==> src/rtl/dm_pkg.sv <==
// Shared types and constants for the DM load/store unit: access sizes,
// FSM states and the request-legality check used at accept time.
package dm_pkg;

  localparam int WADDR_WIDTH = 16;
  localparam int DATA_WIDTH  = 32;

  typedef enum logic [1:0] {
    SZ_B = 2'd0,
    SZ_H = 2'd1,
    SZ_W = 2'd2
  } size_e;

  typedef enum logic [2:0] {
    IDLE   = 3'd0,
    RD     = 3'd1,
    WR     = 3'd2,
    RMW_RD = 3'd3,
    RMW_WR = 3'd4,
    RESP   = 3'd5
  } state_e;

  // Size 3 is reserved; halves and words must be naturally aligned.
  function automatic logic is_illegal(input logic [1:0] size, input logic [1:0] off);
    is_illegal = (size == 2'd3) ||
                 ((size == SZ_H) && off[0]) ||
                 ((size == SZ_W) && (off != 2'b00));
  endfunction

endpackage

==> src/rtl/dm_lsu_if.sv <==
// Core-side request/response channel plus the DM word-memory port.
// master: the load/store unit; slave: the core and memory around it.
interface dm_lsu_if
  import dm_pkg::*;
#(
  parameter int BADDR_WIDTH = 18,
  parameter int WADDR_WIDTH = 16,
  parameter int DATA_WIDTH  = 32
);
  logic                   req_valid;
  logic                   req_ready;
  logic                   req_write;
  logic [1:0]             req_size;
  logic                   req_unsigned;
  logic [BADDR_WIDTH-1:0] req_addr;
  logic [DATA_WIDTH-1:0]  req_wdata;
  logic                   resp_valid;
  logic [DATA_WIDTH-1:0]  resp_rdata;
  logic                   resp_err;
  logic                   dm_enable;
  logic                   dm_write;
  logic [WADDR_WIDTH-1:0] dm_address;
  logic [DATA_WIDTH-1:0]  dm_in;
  logic [DATA_WIDTH-1:0]  dm_out;
  logic                   dm_stall;

  modport master (
    input  req_valid, req_write, req_size, req_unsigned, req_addr, req_wdata,
    output req_ready, resp_valid, resp_rdata, resp_err,
    output dm_enable, dm_write, dm_address, dm_in,
    input  dm_out, dm_stall
  );

  modport slave (
    output req_valid, req_write, req_size, req_unsigned, req_addr, req_wdata,
    input  req_ready, resp_valid, resp_rdata, resp_err,
    input  dm_enable, dm_write, dm_address, dm_in,
    output dm_out, dm_stall
  );
endinterface

==> src/rtl/dm_lane_align.sv <==
// Byte/half lane handling: extract and extend a lane for loads, and
// splice store data into a fetched word for read-modify-write.
module dm_lane_align
  import dm_pkg::*;
(
  input  logic [DATA_WIDTH-1:0] word,
  input  logic [1:0]            offset,
  input  logic [1:0]            size,
  input  logic                  is_unsigned,
  input  logic [15:0]           wdata,
  output logic [DATA_WIDTH-1:0] load_data,
  output logic [DATA_WIDTH-1:0] merged
);
  logic [7:0]  byte_lane;
  logic [15:0] half_lane;

  always_comb begin
    byte_lane = word[{offset, 3'b000} +: 8];
    half_lane = word[{offset[1], 4'b0000} +: 16];
    load_data = word;
    merged    = word;
    case (size)
      SZ_B: begin
        load_data = {{(DATA_WIDTH-8){~is_unsigned & byte_lane[7]}}, byte_lane};
        merged[{offset, 3'b000} +: 8] = wdata[7:0];
      end
      SZ_H: begin
        load_data = {{(DATA_WIDTH-16){~is_unsigned & half_lane[15]}}, half_lane};
        merged[{offset[1], 4'b0000} +: 16] = wdata;
      end
      default: ;
    endcase
  end
endmodule

==> src/rtl/dm_lsu.sv <==
// Load/store unit between the core MEM stage and the word-only DM port;
// sub-word stores are performed as read-modify-write.
module dm_lsu
  import dm_pkg::*;
#(
  parameter int BADDR_WIDTH = 18,
  parameter int WADDR_WIDTH = 16,
  parameter int DATA_WIDTH  = 32
) (
  input logic      clk,
  input logic      rst,
  dm_lsu_if.master bus
);
  state_e                 state_q, state_n;
  logic [1:0]             size_q, size_n;
  logic                   uns_q, uns_n;
  logic [1:0]             off_q, off_n;
  logic [15:0]            wdata_q, wdata_n;
  logic                   en_q, en_n, wr_q, wr_n;
  logic [WADDR_WIDTH-1:0] addr_q, addr_n;
  logic [DATA_WIDTH-1:0]  din_q, din_n;
  logic                   rv_q, rv_n, rerr_q, rerr_n;
  logic [DATA_WIDTH-1:0]  rdata_q, rdata_n;
  logic [DATA_WIDTH-1:0]  load_data, merged;
  logic                   done;

  dm_lane_align u_align (
    .word        (bus.dm_out),
    .offset      (off_q),
    .size        (size_q),
    .is_unsigned (uns_q),
    .wdata       (wdata_q),
    .load_data   (load_data),
    .merged      (merged)
  );

  // An access finishes on the first enabled cycle without stall.
  assign done = en_q & ~bus.dm_stall;

  always_comb begin
    state_n = state_q;
    size_n  = size_q;
    uns_n   = uns_q;
    off_n   = off_q;
    wdata_n = wdata_q;
    en_n    = en_q;
    wr_n    = wr_q;
    addr_n  = addr_q;
    din_n   = din_q;
    rv_n    = 1'b0;
    rerr_n  = 1'b0;
    rdata_n = '0;
    case (state_q)
      IDLE: begin
        if (bus.req_valid) begin
          size_n  = bus.req_size;
          uns_n   = bus.req_unsigned;
          off_n   = bus.req_addr[1:0];
          wdata_n = bus.req_wdata[15:0];
          if (is_illegal(bus.req_size, bus.req_addr[1:0])) begin
            state_n = RESP;
            rv_n    = 1'b1;
            rerr_n  = 1'b1;
          end else begin
            en_n   = 1'b1;
            addr_n = bus.req_addr[BADDR_WIDTH-1:2];
            if (!bus.req_write) begin
              state_n = RD;
            end else if (bus.req_size == SZ_W) begin
              state_n = WR;
              wr_n    = 1'b1;
              din_n   = bus.req_wdata;
            end else begin
              state_n = RMW_RD;
            end
          end
        end
      end
      RD: begin
        if (done) begin
          state_n = RESP;
          en_n    = 1'b0;
          rv_n    = 1'b1;
          rdata_n = load_data;
        end
      end
      WR: begin
        if (done) begin
          state_n = RESP;
          en_n    = 1'b0;
          wr_n    = 1'b0;
          rv_n    = 1'b1;
        end
      end
      RMW_RD: begin
        // Enable drops for one cycle so DM sees a fresh handshake for the write.
        if (done) begin
          state_n = RMW_WR;
          en_n    = 1'b0;
          din_n   = merged;
        end
      end
      RMW_WR: begin
        if (!en_q) begin
          en_n = 1'b1;
          wr_n = 1'b1;
        end else if (!bus.dm_stall) begin
          state_n = RESP;
          en_n    = 1'b0;
          wr_n    = 1'b0;
          rv_n    = 1'b1;
        end
      end
      RESP:    state_n = IDLE;
      default: state_n = IDLE;
    endcase
  end

  always_ff @(posedge clk) begin
    if (rst) begin
      state_q <= IDLE;
      size_q  <= '0;
      uns_q   <= 1'b0;
      off_q   <= '0;
      wdata_q <= '0;
      en_q    <= 1'b0;
      wr_q    <= 1'b0;
      addr_q  <= '0;
      din_q   <= '0;
      rv_q    <= 1'b0;
      rerr_q  <= 1'b0;
      rdata_q <= '0;
    end else begin
      state_q <= state_n;
      size_q  <= size_n;
      uns_q   <= uns_n;
      off_q   <= off_n;
      wdata_q <= wdata_n;
      en_q    <= en_n;
      wr_q    <= wr_n;
      addr_q  <= addr_n;
      din_q   <= din_n;
      rv_q    <= rv_n;
      rerr_q  <= rerr_n;
      rdata_q <= rdata_n;
    end
  end

  assign bus.req_ready  = (state_q == IDLE);
  assign bus.resp_valid = rv_q;
  assign bus.resp_err   = rerr_q;
  assign bus.resp_rdata = rdata_q;
  assign bus.dm_enable  = en_q;
  assign bus.dm_write   = wr_q;
  assign bus.dm_address = addr_q;
  assign bus.dm_in      = din_q;
endmodule
==> src/flat_wrapper.sv <==
// flat-port wrapper written by rule: the top's interface ports become plain ports
module dm_lsu_flat import dm_pkg::*;
#(
  parameter int BADDR_WIDTH = 18,
  parameter int WADDR_WIDTH = 16,
  parameter int DATA_WIDTH  = 32
)
  (clk, rst, bus_req_valid, bus_req_write, bus_req_size, bus_req_unsigned, bus_req_addr, bus_req_wdata, bus_req_ready, bus_resp_valid, bus_resp_rdata, bus_resp_err, bus_dm_enable, bus_dm_write, bus_dm_address, bus_dm_in, bus_dm_out, bus_dm_stall);
  dm_lsu_if #(.BADDR_WIDTH(BADDR_WIDTH), .WADDR_WIDTH(WADDR_WIDTH), .DATA_WIDTH(DATA_WIDTH)) bus_i ();
  input logic clk;
  input logic rst;
  input wire logic [$bits(bus_i.req_valid)-1:0] bus_req_valid;
  input wire logic [$bits(bus_i.req_write)-1:0] bus_req_write;
  input wire logic [$bits(bus_i.req_size)-1:0] bus_req_size;
  input wire logic [$bits(bus_i.req_unsigned)-1:0] bus_req_unsigned;
  input wire logic [$bits(bus_i.req_addr)-1:0] bus_req_addr;
  input wire logic [$bits(bus_i.req_wdata)-1:0] bus_req_wdata;
  output wire logic [$bits(bus_i.req_ready)-1:0] bus_req_ready;
  output wire logic [$bits(bus_i.resp_valid)-1:0] bus_resp_valid;
  output wire logic [$bits(bus_i.resp_rdata)-1:0] bus_resp_rdata;
  output wire logic [$bits(bus_i.resp_err)-1:0] bus_resp_err;
  output wire logic [$bits(bus_i.dm_enable)-1:0] bus_dm_enable;
  output wire logic [$bits(bus_i.dm_write)-1:0] bus_dm_write;
  output wire logic [$bits(bus_i.dm_address)-1:0] bus_dm_address;
  output wire logic [$bits(bus_i.dm_in)-1:0] bus_dm_in;
  input wire logic [$bits(bus_i.dm_out)-1:0] bus_dm_out;
  input wire logic [$bits(bus_i.dm_stall)-1:0] bus_dm_stall;
  assign bus_i.req_valid = bus_req_valid;
  assign bus_i.req_write = bus_req_write;
  assign bus_i.req_size = bus_req_size;
  assign bus_i.req_unsigned = bus_req_unsigned;
  assign bus_i.req_addr = bus_req_addr;
  assign bus_i.req_wdata = bus_req_wdata;
  assign bus_req_ready = bus_i.req_ready;
  assign bus_resp_valid = bus_i.resp_valid;
  assign bus_resp_rdata = bus_i.resp_rdata;
  assign bus_resp_err = bus_i.resp_err;
  assign bus_dm_enable = bus_i.dm_enable;
  assign bus_dm_write = bus_i.dm_write;
  assign bus_dm_address = bus_i.dm_address;
  assign bus_dm_in = bus_i.dm_in;
  assign bus_i.dm_out = bus_dm_out;
  assign bus_i.dm_stall = bus_dm_stall;
  dm_lsu #(.BADDR_WIDTH(BADDR_WIDTH), .WADDR_WIDTH(WADDR_WIDTH), .DATA_WIDTH(DATA_WIDTH)) u_core (.clk(clk), .rst(rst), .bus(bus_i));
endmodule
==> config.mk <==
export PLATFORM = asap7
export DESIGN_NAME = dm_lsu_flat
export DESIGN_NICKNAME = d
export VERILOG_FILES = /design/src/rtl/dm_pkg.sv /design/src/rtl/dm_lsu_if.sv /design/src/rtl/dm_lane_align.sv /design/src/rtl/dm_lsu.sv /design/src/flat_wrapper.sv
export SDC_FILE = /design/constraint.sdc
export NUM_CORES = 1
export LEC_CHECK = 0
export ABC_AREA = 1
export BUFFER_PORTS_ARGS = -buffer_cell BUFx2_ASAP7_75t_R
export CAP_MARGIN = 15
export CORE_UTILIZATION = 47
export CORNER = BC
export DETAILED_ROUTE_END_ITERATION = 8
export PLACE_DENSITY = 0.71
export SETUP_SLACK_MARGIN = 50.0
export SLEW_MARGIN = 25
export SYNTH_ARGS = -nofsm -noshare
export SYNTH_HDL_FRONTEND = slang
export SYNTH_HIERARCHICAL = 1
export SYNTH_MINIMUM_KEEP_SIZE = 0
export SYNTH_SLANG_ARGS = --single-unit
==> constraint.sdc <==
# times in ps, capacitances in fF
create_clock -name clk -period 720 [get_ports clk]
set_clock_uncertainty 20 [all_clocks]
set_input_delay 72 -clock clk [delete_from_list [all_inputs] [get_ports clk]]
set_output_delay 72 -clock clk [all_outputs]
set_load 1 [all_outputs]
# After elaboration in Yosys (flattened, before gate mapping)
# Index checks and enable logic that the tools add are counted.
# word_totals
reg_bits	108
input_bits	90
output_inout_bits	85
wordCells	106
# op_classes
add_sub_neg	2
n_eq_ne	19
shift	6
muxes	38
bitwise	9
n_reduce_logical	20
# op_table
operator	count
32-bit case mux with 2 select lines	3
32-bit 2-to-1 mux	5
32-bit bitwise mux	2
16-bit by 7-bit variable shift with 32-bit output, first input constant	1
8-bit by 7-bit variable shift with 32-bit output, first input constant	1
16-bit by 7-bit indexed part select with 32-bit output	1
32-bit by 6-bit indexed part select with 16-bit output	1
32-bit by 6-bit indexed part select with 8-bit output	1
8-bit by 7-bit indexed part select with 32-bit output	1
3-bit 2-to-1 mux	7
1-bit 2-to-1 mux	17
5-bit negation with 7-bit output	2
2-bit by 1-bit inequality test with 1-bit output, second input constant	6
3-bit case mux with 4 select lines	1
1-bit case mux with 3 select lines	3
2-bit inequality test, second input constant	4
7-bit AND reduction	1
3-bit by 2-bit == test with 1-bit output, second input constant	2
1-bit NOT	6
6-bit AND reduction	1
3-bit nonzero test	2
3-bit OR reduction	2
5-bit AND reduction	1
2-bit by 1-bit == test with 1-bit output, second input constant	2
14 further kinds	21

# Depth between registers and ports, before layout
# Gate-level depths: netlist (run 1).
# depth
ltp_word	7
ltp_mapped	13
depth_no_buf	11

# Cells and area by module
# The synthesis (run 1) kept the hierarchy.
# by_module_without_submodules
module	instances	cells_per_inst	area_per_inst_um2
dm_lsu	1	621	82.290
dm_lane_align	1	411	37.427

# Worst setup path before layout (run 1)
# Ideal clock, no wire load.
# synth_path
path_type	reg2reg
from	register u_core.off_q[1]
to	register u_core.din_q[23] (netlist: u_core/bus.dm_in[23])
arrival_ps	205.2
slack_ps	483.2
stages_incl_launch_ff	12
path_buffers	2
period_less_slack_ps	236.8
path_cell_list	DFFHQNx1 > INVx1 > INVx2 > BUFx2 > BUFx2 > AOI21x1 > OAI21x1 > AO21x1 > NAND2x1 > OAI21x1 > NAND3x2 > AOI21x1
# synth_via
elab_chain_cells	6
# synth_rtl
item	line	text
from (decl)	dm_lsu.sv:17	logic [1:0] off_q, off_n;
from (signal assigned)	dm_lsu.sv:137	off_q <= off_n;
5-bit negation with 7-bit output, on equally long branches	dm_lane_align.sv:29, dm_lane_align.sv:25	
16-bit by 7-bit indexed part select with 32-bit output, or another cell as far along	dm_lane_align.sv:29	merged[{offset[1], 4'b0000} +: 16] = wdata;
32-bit bitwise mux, on equally long branches	dm_lane_align.sv:29, dm_lane_align.sv:25	
32-bit case mux with 2 select lines *	dm_lane_align.sv:22	case (size)
named net u_core.merged[23]	dm_lsu.sv:24	logic [DATA_WIDTH-1:0] load_data, merged;
32-bit 2-to-1 mux *	dm_lsu.sv:97	if (done) begin
32-bit case mux with 2 select lines *	dm_lsu.sv:53	case (state_q)
to (signal assigned)	dm_lsu.sv:142	din_q <= din_n;
to (decl)	dm_lsu.sv:21	logic [DATA_WIDTH-1:0] din_q, din_n;
# The timed path passes the listed nets; every way through them passes the cells marked *. The select of a mux whose other input is x is not followed.
# A chain may end at the register's enable or synchronous reset.

# Worst setup path in the final report (run 1)
# layout_path
from	register u_core.off_q[1]
to	register u_core.din_q[8] (netlist: u_core/bus.dm_in[8])
# The elaborated chain is that of the path after synthesis.

==> summary.md, run 1 <==
| Metric | Value |
|---|---|
| Status | completed |
| Delay-heaviest family, CP | buffers and inverters |
| Fin cells | 1275 |
| Share of layout cells above drive strength 1 | 33.1% |
| Placed insts | 1259 |
| Post-CTS Resized | 0 |
| Setup Viol. Count Final | 0 |
| Drt initial violations | 209 |
| Fillers | 1358 |
| Worst setup SP type | flop |
| Core Area | 249 sq um |
| Die W | 18.0 um |
| Worst Hold Class | input port to flop |
| Antenna-violating nets left | 0 |
| Clock latency on the worst-skew pair | 54 ps |
| Gr usage total | 10.3% |
| Htree depth | 3 |
| Nets | 1244 |
| Max transition margin | 29.7% |
| WP data arrival | 424 ps |
| WP buf/inv | 3 |
| Sequential fraction of the synthesis area | 26.3% |
| Area delta synth->final | 10.9% |
| Primary FF master, synth | DFFHQNx1 |
| Fraction of registers with async set/reset | 0% |
| Die Y | 18.0 um |
| Final Hold Fails | 0 |
| Clock Path Buffers | 2 |
| Top post-synthesis cells by area | DFFHQNx1 26%, OAI21x1 14%, OA21x2 7.9% |
| Final critical-path required period | 402 ps |
| Fin util | 53.2% |
| Final cell area excluding filler cells | 133 sq um |
| Synth cell types | 31 |
| Slowest CP cell | BUFx3 |
| Count leader, synth | INVx1 |
| Setup TNS | 0 ps |
| RSZ-0062 raised after global routing | false |
| Yosys warns | 34 |
| CTS root buf | BUFx4 |
| Syn Std Cell Area | 120 sq um |
| Final period util | 55.8% |
| Vias in the first global route | 8192 |
| Placed cell areas | 130 sq um |
| Maximum net fanout on the critical path | 69 |
| Kind of critical path | flop to flop |
| Largest area contributor in the netlist | DFFHQNx1 |
| Crit end category | flop |
| Crit path cell chain | INVx1, INVx2, BUFx3, AO21x1, OAI21x1, AO21x1, NAND2x1, OAI21x1, NAND3x2, AOI21x1 |
| Via/cell ratio | 6.97 |
| Max Slew Vio Count | 0 |
| Ports | 175 |
| GPL Wtd Cong | 0.581 |
| TritonCTS clock tree | built |
| Setup bufs post-CTS | 0 |
| IO buf count | 174 |
| Max Clk Rate | 2490 MHz |
| Synthesis-stage register bit count | 108 |
| Clk pin slew, worst setup/hold paths | 30 ps |
| Initial DRT Pass Iterations | 4 |
| Total gr overflow | 0 |
| Starting density of the core | 48.0% |
| WP data required | 742 ps |
| CTS Hold Buffers Added | 0 |
| Avg WL per Cell | 2.18 um |
| First-pass GRT wire length | 4260 um |
| Synth top cells by count | 186 x INVx1, 141 x OAI21x1, 108 x DFFHQNx1 |
| Post-synth top area share | 26.3% |
| P per Cell Area | 9800 nW/um^2 |
| Avg Cell Area, Syn | 0.116 sq um |
| Cts bufs inserted | 9 |
| Pin count of the biggest net entering global routing | 70 |
| Die area | 323 sq um |
| HPWL after DPL | 2120 um |
| Crit-path max cell delay | 59 ps |
| Hold Slack | 8.69 ps |
| Peak supply drop | 6.11 mV |
| Antenna diodes | 0 |
| MaxCap Viol Count | 0 |
| Rows | 58 |
| Worst-margin pin slew | 225 ps |
| Post-Route WL | 2780 um |
| Vias | 8890 |
| Residual DRC | 0 |
| Post-Syn Instances | 1032 |
| Syn Nets | 1122 |
| Clk sink count | 108 |
| Leak | 80.3 nW |
cell usage in the layout (no fill, tap or decap), types with 2 or more instances in the layout:
master / netlist / routed
INVx5: 0 / 2
NAND2x2: 2 / 2
AO22x1: 14 / 14
INVx1: 186 / 186
BUFx6f: 6 / 3
NAND2x1: 105 / 105
AOI21x1: 67 / 67
NAND3x1: 6 / 6
AO21x1: 90 / 90
OA21x2: 93 / 93
AND2x2: 43 / 43
NOR2x1: 53 / 53
NAND3x2: 31 / 31
OR2x2: 2 / 2
BUFx4: 0 / 9
BUFx2: 44 / 174
CKINVDCx8: 0 / 2
DFFHQNx1: 108 / 108
INVx2: 5 / 5
OAI21x1: 141 / 141
BUFx3: 19 / 8
per-layer routing:
layer	vias to the layer above	global-route usage (%)	wire (um)
M5	0	2.85	98
M2	4672	24.9	1090
M6	0	0	0
M1	3512	-	-
M4	100	3.25	317
M3	606	19.5	1270
M7	-	0	0
worst reg2reg max path: stages (launching register included):
cell and delay [ps]:
DFFHQNx1 38, INVx1 58, INVx2 56, BUFx3 60
AO21x1 87, OAI21x1 10, AO21x1 17, NAND2x1 9
OAI21x1 13, NAND3x2 10, AOI21x1 12
final timing paths:
check	startpoint	endpoint	slack (ps)	depth (start not counted)
hold / removal	bus_req_addr[9]	u_core/bus.dm_address[7]$_SDFFE_PP0P_	9	3
setup / recovery	u_core/off_q[1]$_SDFFE_PP0P_	u_core/bus.dm_in[8]$_SDFFE_PP0P_	318	10
hold reg to reg	u_core/bus.dm_address[6]$_SDFFE_PP0P_	u_core/bus.dm_address[6]$_SDFFE_PP0P_	17	1
setup reg to reg	u_core/off_q[1]$_SDFFE_PP0P_	u_core/bus.dm_in[8]$_SDFFE_PP0P_	318	10
area by class of cell:
type | instances | area, sq um | share of cell area, %
multi-input combinational | 657 | 73.0 | 55.0
sequential | 108 | 31.5 | 23.7
timing repair buffer | 186 | 14.0 | 10.6
inverter | 192 | 8.51 | 6.41
tap | 116 | 3.38 | 2.55
clock inverter | 7 | 1.46 | 1.10
clock buffer | 9 | 0.919 | 0.692
power by group:
part / switching (mW) / total (mW) / internal [mW]
logic: 0.541 / 0.840 / 0.299
registers: 0.0219 / 0.323 / 0.302
clock network: 0.0948 / 0.136 / 0.0417
cells by family (layout without fill, tap and decap cells):
group                     Yosys count  after routing  share of synthesized area, %
buffers and inverters             267            394                          12.9
xor gates and xnor gates            1              1                         0.134
DFF                               108            108                          26.3
AOI/OAI and AO/OA                 406            406                          36.4
and+or+nand+nor                   250            250                          24.3
metrics by stage:
| step | power [mW] | worst slack [ps] |
|---|---|---|
| after global placement | 1.16 | 328 |
| final | 1.30 | 318 |
| after detailed placement | 1.17 | 322 |
| after global routing | 1.34 | 316 |
| after floorplan | 1.09 | 483 |
| after CTS | 1.30 | 341 |
state kept, by name (all words and copies together), names as in the netlist:
signal / flops
u_core/bus.dm_address: 16
u_core/bus.resp_rdata: 32
u_core/off_q: 2
u_core/size_q: 2
u_core/bus.dm_enable: 1
u_core/uns_q: 1
u_core/state_q: 3
u_core/wdata_q: 16
u_core/bus.dm_in: 32
u_core/bus.dm_write: 1
u_core/bus.resp_err: 1
u_core/bus.resp_valid: 1
No activity file was read; power rests on OpenSTA's default activity.
==> inputs of run 2 (changes only) <==
- ABC_AREA: 1 -> 0
- PLACE_DENSITY: 0.71 -> 0.72
- clock period: 720 -> 395 ps (I/O delays scaled with it)
==> run 2 against run 1 <==
Cell area fell by 13%. Wire length fell by 11%. Worst setup slack got worse by 240 ps. Critical endpoint is now u_core/bus.dm_in[30]$_SDFFE_PP0P_. Critical path type unchanged. Register-to-register slack got worse by 240 ps. Via count fell by 7.2%.
==> summary.md, run 2 <==
| Metric | Value |
|---|---|
| MaxCap Viol Count | 0 (unchanged) |
| WL M3 | 1150 um (-9.7%) |
| Primary FF master, synth | DFFHQNx1 |
| Worst r2r src | u_core/state_q[1]$_SDFFE_PP0P_ |
| Psw | 0.534 mW (-19%) |
| Status | completed |
| GPL Wtd Cong | 0.596 (+2.7%) |
| Setup bufs post-CTS | 0 (unchanged) |
| Combinational share of power | 46.2% (-18 points) |
| Synthesis-stage register bit count | 108 (unchanged) |
| Worst Hold Path Cells | 3 (unchanged) |
| Sw Share | 36.9% (-14 points) |
| Vias in the first global route | 7322 (-11%) |
| Commonest non-fill, non-tap cell in the layout | BUFx2 |
| RSZ-0062 raised after global routing | false |
| Cts bufs inserted | 9 (unchanged) |
| Peak supply drop | 3.74 mV (-39%) |
| Tot Pwr | 1.45 mW (+11%) |
| First-pass GRT wire length | 3760 um (-12%) |
| Largest area contributor in the netlist | DFFHQNx1 |
| Worst setup SP type | flop |
| Htree depth | 3 (unchanged) |
| HPWL after DPL | 1740 um (-18%) |
| Total gr overflow | 0 (unchanged) |
| Ports | 175 (unchanged) |
| Kind of critical path | flop to flop |
| Worst hold start | bus_dm_out[15] |
| Setup TNS | 0 ps (unchanged) |
| Die Y | 16.2 um (-9.6%) |
| Antenna diodes | 0 (unchanged) |
| Core Area | 199 sq um (-20%) |
| Count leader, synth | INVx1 |
| Fillers | 1113 (-18%) |
| Commonest non-fill, non-tap cells in the layout | 267 x BUFx2, 129 x INVx1, 111 x AO21x1, 108 x DFFHQNx1, 96 x AND2x2 |
| Area delta synth->final | 21.1% |
| TritonCTS clock tree | built |
| Post-Route WL | 2480 um (-11%) |
| Starting density of the core | 47.8% (-0.20 points) |
| Top post-synthesis cells by area | DFFHQNx1 33%, OA211x2 12%, AO21x1 10% |
| Nets | 1128 (-9.3%) |
| Pin count of the biggest net entering global routing | 72 (+2.9%) |
| Footprint of the multi-input gates | 51.5 sq um (-29%) |
| Clk pin slew, worst setup/hold paths | 26 ps (-4 ps) |
| Max Clk Rate | 3190 MHz (+28%) |
| Reg-to-reg endpoint | u_core/bus.dm_in[30]$_SDFFE_PP0P_ |
| Pint | 0.915 mW (+42%) |
| Vias | 8253 (-7.2%) |
| R2R cell count | 6 (-4) |
| Clock Path Buffers | 2 (unchanged) |
| CTS root buf | BUFx4 |
| Syn Std Cell Area | 95.3 sq um (-20%) |
| Antenna-violating nets left | 0 (unchanged) |
| Share of layout cells above drive strength 1 | 50.0% (+17 points) |
| Die W | 16.2 um (-9.6%) |
| Sequential cell area | 31.5 sq um (unchanged) |
| Worst-margin pin slew | 171 ps (-54.4 ps) |
| Post-Syn Instances | 824 (-20%) |
| Residual DRC | 0 (unchanged) |
| WP data arrival | 337 ps (-86 ps) |
| Max layer used | M5 |
| Clk sink count | 108 (unchanged) |
| DR WL M4 | 282 um (-11%) |
| Yosys warns | 34 (unchanged) |
| M2 wire length | 934 um (-14%) |
| Synth cell types | 36 (+16%) |
| Sequential share of power | 34.7% (+9.8 points) |
| Sequential fraction of the synthesis area | 33.1% (+6.7 points) |
| Die area | 264 sq um (-18%) |
| Crit end category | flop |
| Via/cell ratio | 7.20 (+3.2%) |
| IO buf count | 174 (unchanged) |
| Final Hold Fails | 0 (unchanged) |
| Clock Power Share | 19.2% (+8.7 points) |
| Gr usage total | 11.0% (+0.74 points) |
| Leak | 71.0 nW (-12%) |
| P per Cell Area | 12600 nW/um^2 (+28%) |
| Fraction of registers with async set/reset | 0% (unchanged) |
| Max Slew Vio Count | 0 (unchanged) |
| Final period util | 79.4% (+24 points) |
| Worst Hold Class | input port to flop |
| Synth top cells by count | 129 x INVx1, 111 x AO21x1, 108 x DFFHQNx1 |
| Maximum net fanout on the critical path | 50 (-28%) |
| Rows | 52 (-10%) |
| Clock latency on the worst-skew pair | 53 ps (about the same) |
| Syn Nets | 914 (-19%) |
| Post-synth top area share | 33.1% (+6.7 points) |
| Avg WL per Cell | 2.16 um (-1.0%) |
| Drt initial violations | 271 (+30%) |
| Avg Cell Area, Syn | 0.116 sq um (-0.32%) |
| Final critical-path required period | 314 ps (-88.3 ps) |
| CTS Hold Buffers Added | 93 (+93) |
| Post-CTS Resized | 0 (unchanged) |
| WP data required | 419 ps (-323 ps) |
| R2r setup slk | 81 ps (-237 ps) |
| Initial DRT Pass Iterations | 4 (unchanged) |
| Setup Viol. Count Final | 0 (unchanged) |
| Max transition margin | 46.7% (+17 points) |
| Hold Path End | u_core/bus.resp_rdata[15]$_SDFF_PP0_ |
## run 2: changes by cell type after synthesis, sizes merged, moves of 37 or more
cell / previous run / this run
NOR2: 54 / 6
AND2: 44 / 96
OA21: 93 / 13
AOI21: 67 / 1
NAND2: 107 / 70
OA211: 0 / 94
OAI21: 141 / 10
NAND3: 37 / 0
INV: 192 / 131
## run 2: worst max path at each step
stage / from / endpoint / slack [ps] / cells past startpoint
floorplan: u_core/off_q[1]$_SDFFE_PP0P_ / u_core/bus.dm_in[16]$_SDFFE_PP0P_ / 158 / 10
global placement: u_core/off_q[0]$_SDFFE_PP0P_ / u_core/bus.dm_in[16]$_SDFFE_PP0P_ / 95 / 8
detailed placement: u_core/off_q[0]$_SDFFE_PP0P_ / u_core/bus.dm_in[17]$_SDFFE_PP0P_ / 93 / 8
CTS: u_core/off_q[0]$_SDFFE_PP0P_ / u_core/bus.dm_in[17]$_SDFFE_PP0P_ / 97 / 8
global route: u_core/state_q[1]$_SDFFE_PP0P_ / u_core/bus.dm_in[19]$_SDFFE_PP0P_ / 77 / 6
finish: u_core/state_q[1]$_SDFFE_PP0P_ / u_core/bus.dm_in[30]$_SDFFE_PP0P_ / 81 / 6
## run 2: final cells by class
class | count | area share, %
multi-input combinational | 513 | 44.6
sequential | 108 | 27.3
timing repair buffer | 275 | 17.7
inverter | 131 | 4.99
tap | 104 | 2.63
clock inverter | 6 | 1.58
clock buffer | 10 | 1.18
## run 2: power by group through the flow
stage / Sequential, mW / Clock [mW] / Combinational [mW]
after global routing: 0.505 / 0.291 / 0.695
final: 0.503 / 0.278 / 0.669
after CTS: 0.502 / 0.280 / 0.663
after global placement: 0.519 / 0 / 0.641
after detailed placement: 0.519 / 0 / 0.641
after floorplan: 0.513 / 0 / 0.579
## run 2: critical path: stages, from the launching register on
cell and delay (ps):
DFFHQNx1 70, AND3x1 34, NAND2x2 29, OA22x2 52, BUFx6f 30, NAND2x1 19, OA211x2 22
## run 2: kinds of logic (layout without fill, tap and decap cells)
group | after synthesis | in the layout | synth area share [%]
AO/OA/AOI/OAI | 291 | 291 | 33.3
XOR/XNOR | 1 | 1 | 0.168
buffers and inverters | 203 | 422 | 12.9
flip-flops | 108 | 108 | 33.1
AND/OR/NAND/NOR | 221 | 221 | 20.6
## run 2: per-layer routing
layer,GRT usage (%),up-vias
M5,3.26,0
M2,25.6,4288
M1,-,3244
M4,3.84,128
M3,21.1,593
M6,0,0
M7,0,-
## run 2: through the flow
step / std cells / area (sq um) / hold WS, ps / utilization (%) / worst slack (ps)
after floorplan: 824 / 95.3 / 14.2 / - / 158
after global placement: 1038 / 105 / 29.2 / 52.9 / 95.5
after detailed placement: 1038 / 105 / 29.2 / 52.9 / 93.0
final: 1147 / 115 / 1.96 / 57.9 / 81.2
after CTS: 1147 / 115 / 0.639 / 57.9 / 97.4
after global routing: 1147 / 115 / 0.218 / 57.9 / 76.7
==> inputs of run 3 (changes only) <==
- PLACE_DENSITY: 0.72 -> 0.75
- clock period: 395 -> 270 ps (I/O delays scaled with it)
==> run 3 against run 2 <==
Worst setup slack got worse by 35 ps. Total power is 55% higher. Die area did not move. Via count up 8.4%. Critical path depth is 2 higher. Final cell count up 12%. Clock power increased by 30%. Largest power group unchanged. Non-clock buffer count rose by 134.
==> summary.md, run 3 (synthesis gave the netlist of run 2 again) <==
| Metric | Value |
|---|---|
| P per Cell Area | 17700 nW/um^2 (+41%) |
| Placed cell areas | 108 sq um (+2.1%) |
| Avg WL per Cell | 2.06 um (-4.5%) |
| Crit-path max cell delay | 45 ps (-26 ps) |
| Starting density of the core | 47.8% (unchanged) |
| Htree depth | 3 (unchanged) |
| Cts bufs inserted | 9 (unchanged) |
| Drt initial violations | 272 (+0.37%) |
| DR WL M4 | 303 um (+7.4%) |
| Die Y | 16.2 um (unchanged) |
| Antenna diodes | 0 (unchanged) |
| Nets | 1265 (+12%) |
| First-pass GRT wire length | 4060 um (+8.2%) |
| Worst setup SP type | flop |
| WL M3 | 1290 um (+12%) |
| M2 wire length | 945 um (+1.2%) |
| Max Slew Vio Count | 0 (unchanged) |
| Clock latency on the worst-skew pair | 53 ps (about the same) |
| WP data required | 301 ps (-118 ps) |
| Sequential cell area | 31.5 sq um (about the same) |
| Ports | 175 (unchanged) |
| Commonest non-fill, non-tap cell in the layout | BUFx2 |
| MaxCap Viol Count | 0 (unchanged) |
| R2r setup slk | 46 ps (-35 ps) |
| Setup Viol. Count Final | 0 (unchanged) |
| Maximum net fanout on the critical path | 8 (-84%) |
| Slowest CP cell | DFFHQNx1 |
| Post-Route WL | 2650 um (+6.9%) |
| Tot Pwr | 2.25 mW (+55%) |
| Hold Slack | 2.18 ps (+0.220 ps) |
| Leak | 81.9 nW (+15%) |
| Peak supply drop | 5.56 mV (+49%) |
| Fillers | 1022 (-8.2%) |
| Core Area | 199 sq um (unchanged) |
| WP data arrival | 255 ps (-82 ps) |
| Gr usage total | 11.8% (+0.79 points) |
| Initial DRT Pass Iterations | 4 (unchanged) |
| Status | completed |
| Setup TNS | 0 ps (unchanged) |
| Crit end category | flop |
| Worst-margin pin slew | 79.3 ps (-91.2 ps) |
| Final period util | 83.0% (+3.6 points) |
| Antenna-violating nets left | 0 (unchanged) |
| Vias in the first global route | 8116 (+11%) |
| Max Clk Rate | 4460 MHz (+40%) |
| HPWL after DPL | 1800 um (+3.5%) |
| Die W | 16.2 um (unchanged) |
| Max transition margin | 75.2% (+29 points) |
| Commonest non-fill, non-tap cells in the layout | 363 x BUFx2, 123 x INVx1, 111 x AO21x1, 107 x DFFHQNx1, 95 x AND2x2 |
| Rows | 52 (unchanged) |
| Area delta synth->final | 33.5% |
| Via/cell ratio | 6.97 (-3.2%) |
| Residual DRC | 0 (unchanged) |
| Final Hold Fails | 0 (unchanged) |
| GPL Wtd Cong | 0.605 (+1.5%) |
| Pin count of the biggest net entering global routing | 49 (-32%) |
| Final critical-path required period | 224 ps (-89.6 ps) |
| IO buf count | 174 (unchanged) |
| Vias | 8946 (+8.4%) |
| CTS root buf | BUFx4 |
| Total gr overflow | 0 (unchanged) |
| Share of layout cells above drive strength 1 | 56.7% (+6.7 points) |
| Worst Hold Class | input port to flop |
| TritonCTS clock tree | built |
| Final cell area excluding filler cells | 127 sq um (+10%) |
| Clk sink count | 108 (unchanged) |
| RSZ-0062 raised after global routing | true |
| Kind of critical path | flop to flop |
| Clk pin slew, worst setup/hold paths | 27 ps (about the same) |
| Footprint of the multi-input gates | 52.1 sq um (+1.2%) |
| Die area | 264 sq um (unchanged) |
| Crit path cell chain | INVx3, BUFx6f, OA211x2, AND2x2, AO21x1, AND2x2, AO21x1, OA211x2 |
| Clock Path Buffers | 2 (unchanged) |
run 3: changes by cell type in the layout (fill, tap and decap cells not counted), sizes merged:
cell	delta
BUF	+133
INV	+4
AO22	+1
CKINVDC	-1
run 3: repair_timing:
item / in CTS / in global routing
pin swaps: 4 / 9
hold endpoints to repair: 104 / 3
hold buffers: 185 / 3
endpoints found under the setup margin: 73 / 57
resized for setup: 19 / 23
cloned: 3 / 3
setup buffers: 6 / 8
run 3: metrics by stage:
step / cells / worst slack [ps] / utilization [%]
6_report: 1284 / 45.8 / 63.8
5_1_grt: 1284 / 41.8 / 63.8
4_1_cts: 1270 / 48.7 / 62.7
3_5_place_dp: 1060 / 25.4 / 53.9
3_3_place_gp: 1060 / 27.4 / 53.9
2_1_floorplan: 824 / 47.8 / -
run 3: path summary, 6_finish.rpt:
check,from,to,cells after the start
hold reg to reg,u_core/bus.dm_write$_SDFFE_PP0P_,u_core/bus.dm_write$_SDFFE_PP0P_,2
setup reg to reg,u_core/off_q[1]$_SDFFE_PP0P_,u_core/bus.dm_in[21]$_SDFFE_PP0P_,8
setup / recovery,u_core/off_q[1]$_SDFFE_PP0P_,u_core/bus.dm_in[21]$_SDFFE_PP0P_,8
hold / removal,bus_dm_out[7],u_core/bus.resp_rdata[7]$_SDFF_PP0_,4
run 3: per-layer routing:
layer  GRT usage, %  share of wire, %
M2             27.1                36
M3             23.8                49
M4             3.21                11
M5             3.30               4.1
M6                0                 0
M7                0                 0
run 3: power breakdown:
group | switching, mW | leakage (nW) | total (mW) | internal (mW)
Combinational | 0.554 | 62.7 | 1.16 | 0.604
Sequential | 0.0292 | 17.7 | 0.729 | 0.700
Clock | 0.252 | 1.45 | 0.362 | 0.111
Total | 0.835 | 81.9 | 2.25 | 1.41
run 3: final cells by class:
type / instances / share of cell area (%)
Timing Repair Buffer: 409 / 25.0
Inverter: 131 / 4.70
Sequential cell: 108 / 24.8
Clock buffer: 9 / 0.722
Timing Repair inverter: 2 / 0.138
Tap cell: 104 / 2.38
Clock inverter: 7 / 1.33
Multi-Input combinational cell: 514 / 41.0
run 3: critical path: cells and delay by family (launching register included):
kind,cells,cell delay (ps)
DFF,1,45
buffers and inverters,2,34
AOI/OAI and AO/OA,4,88
and+or+nand+nor,2,34
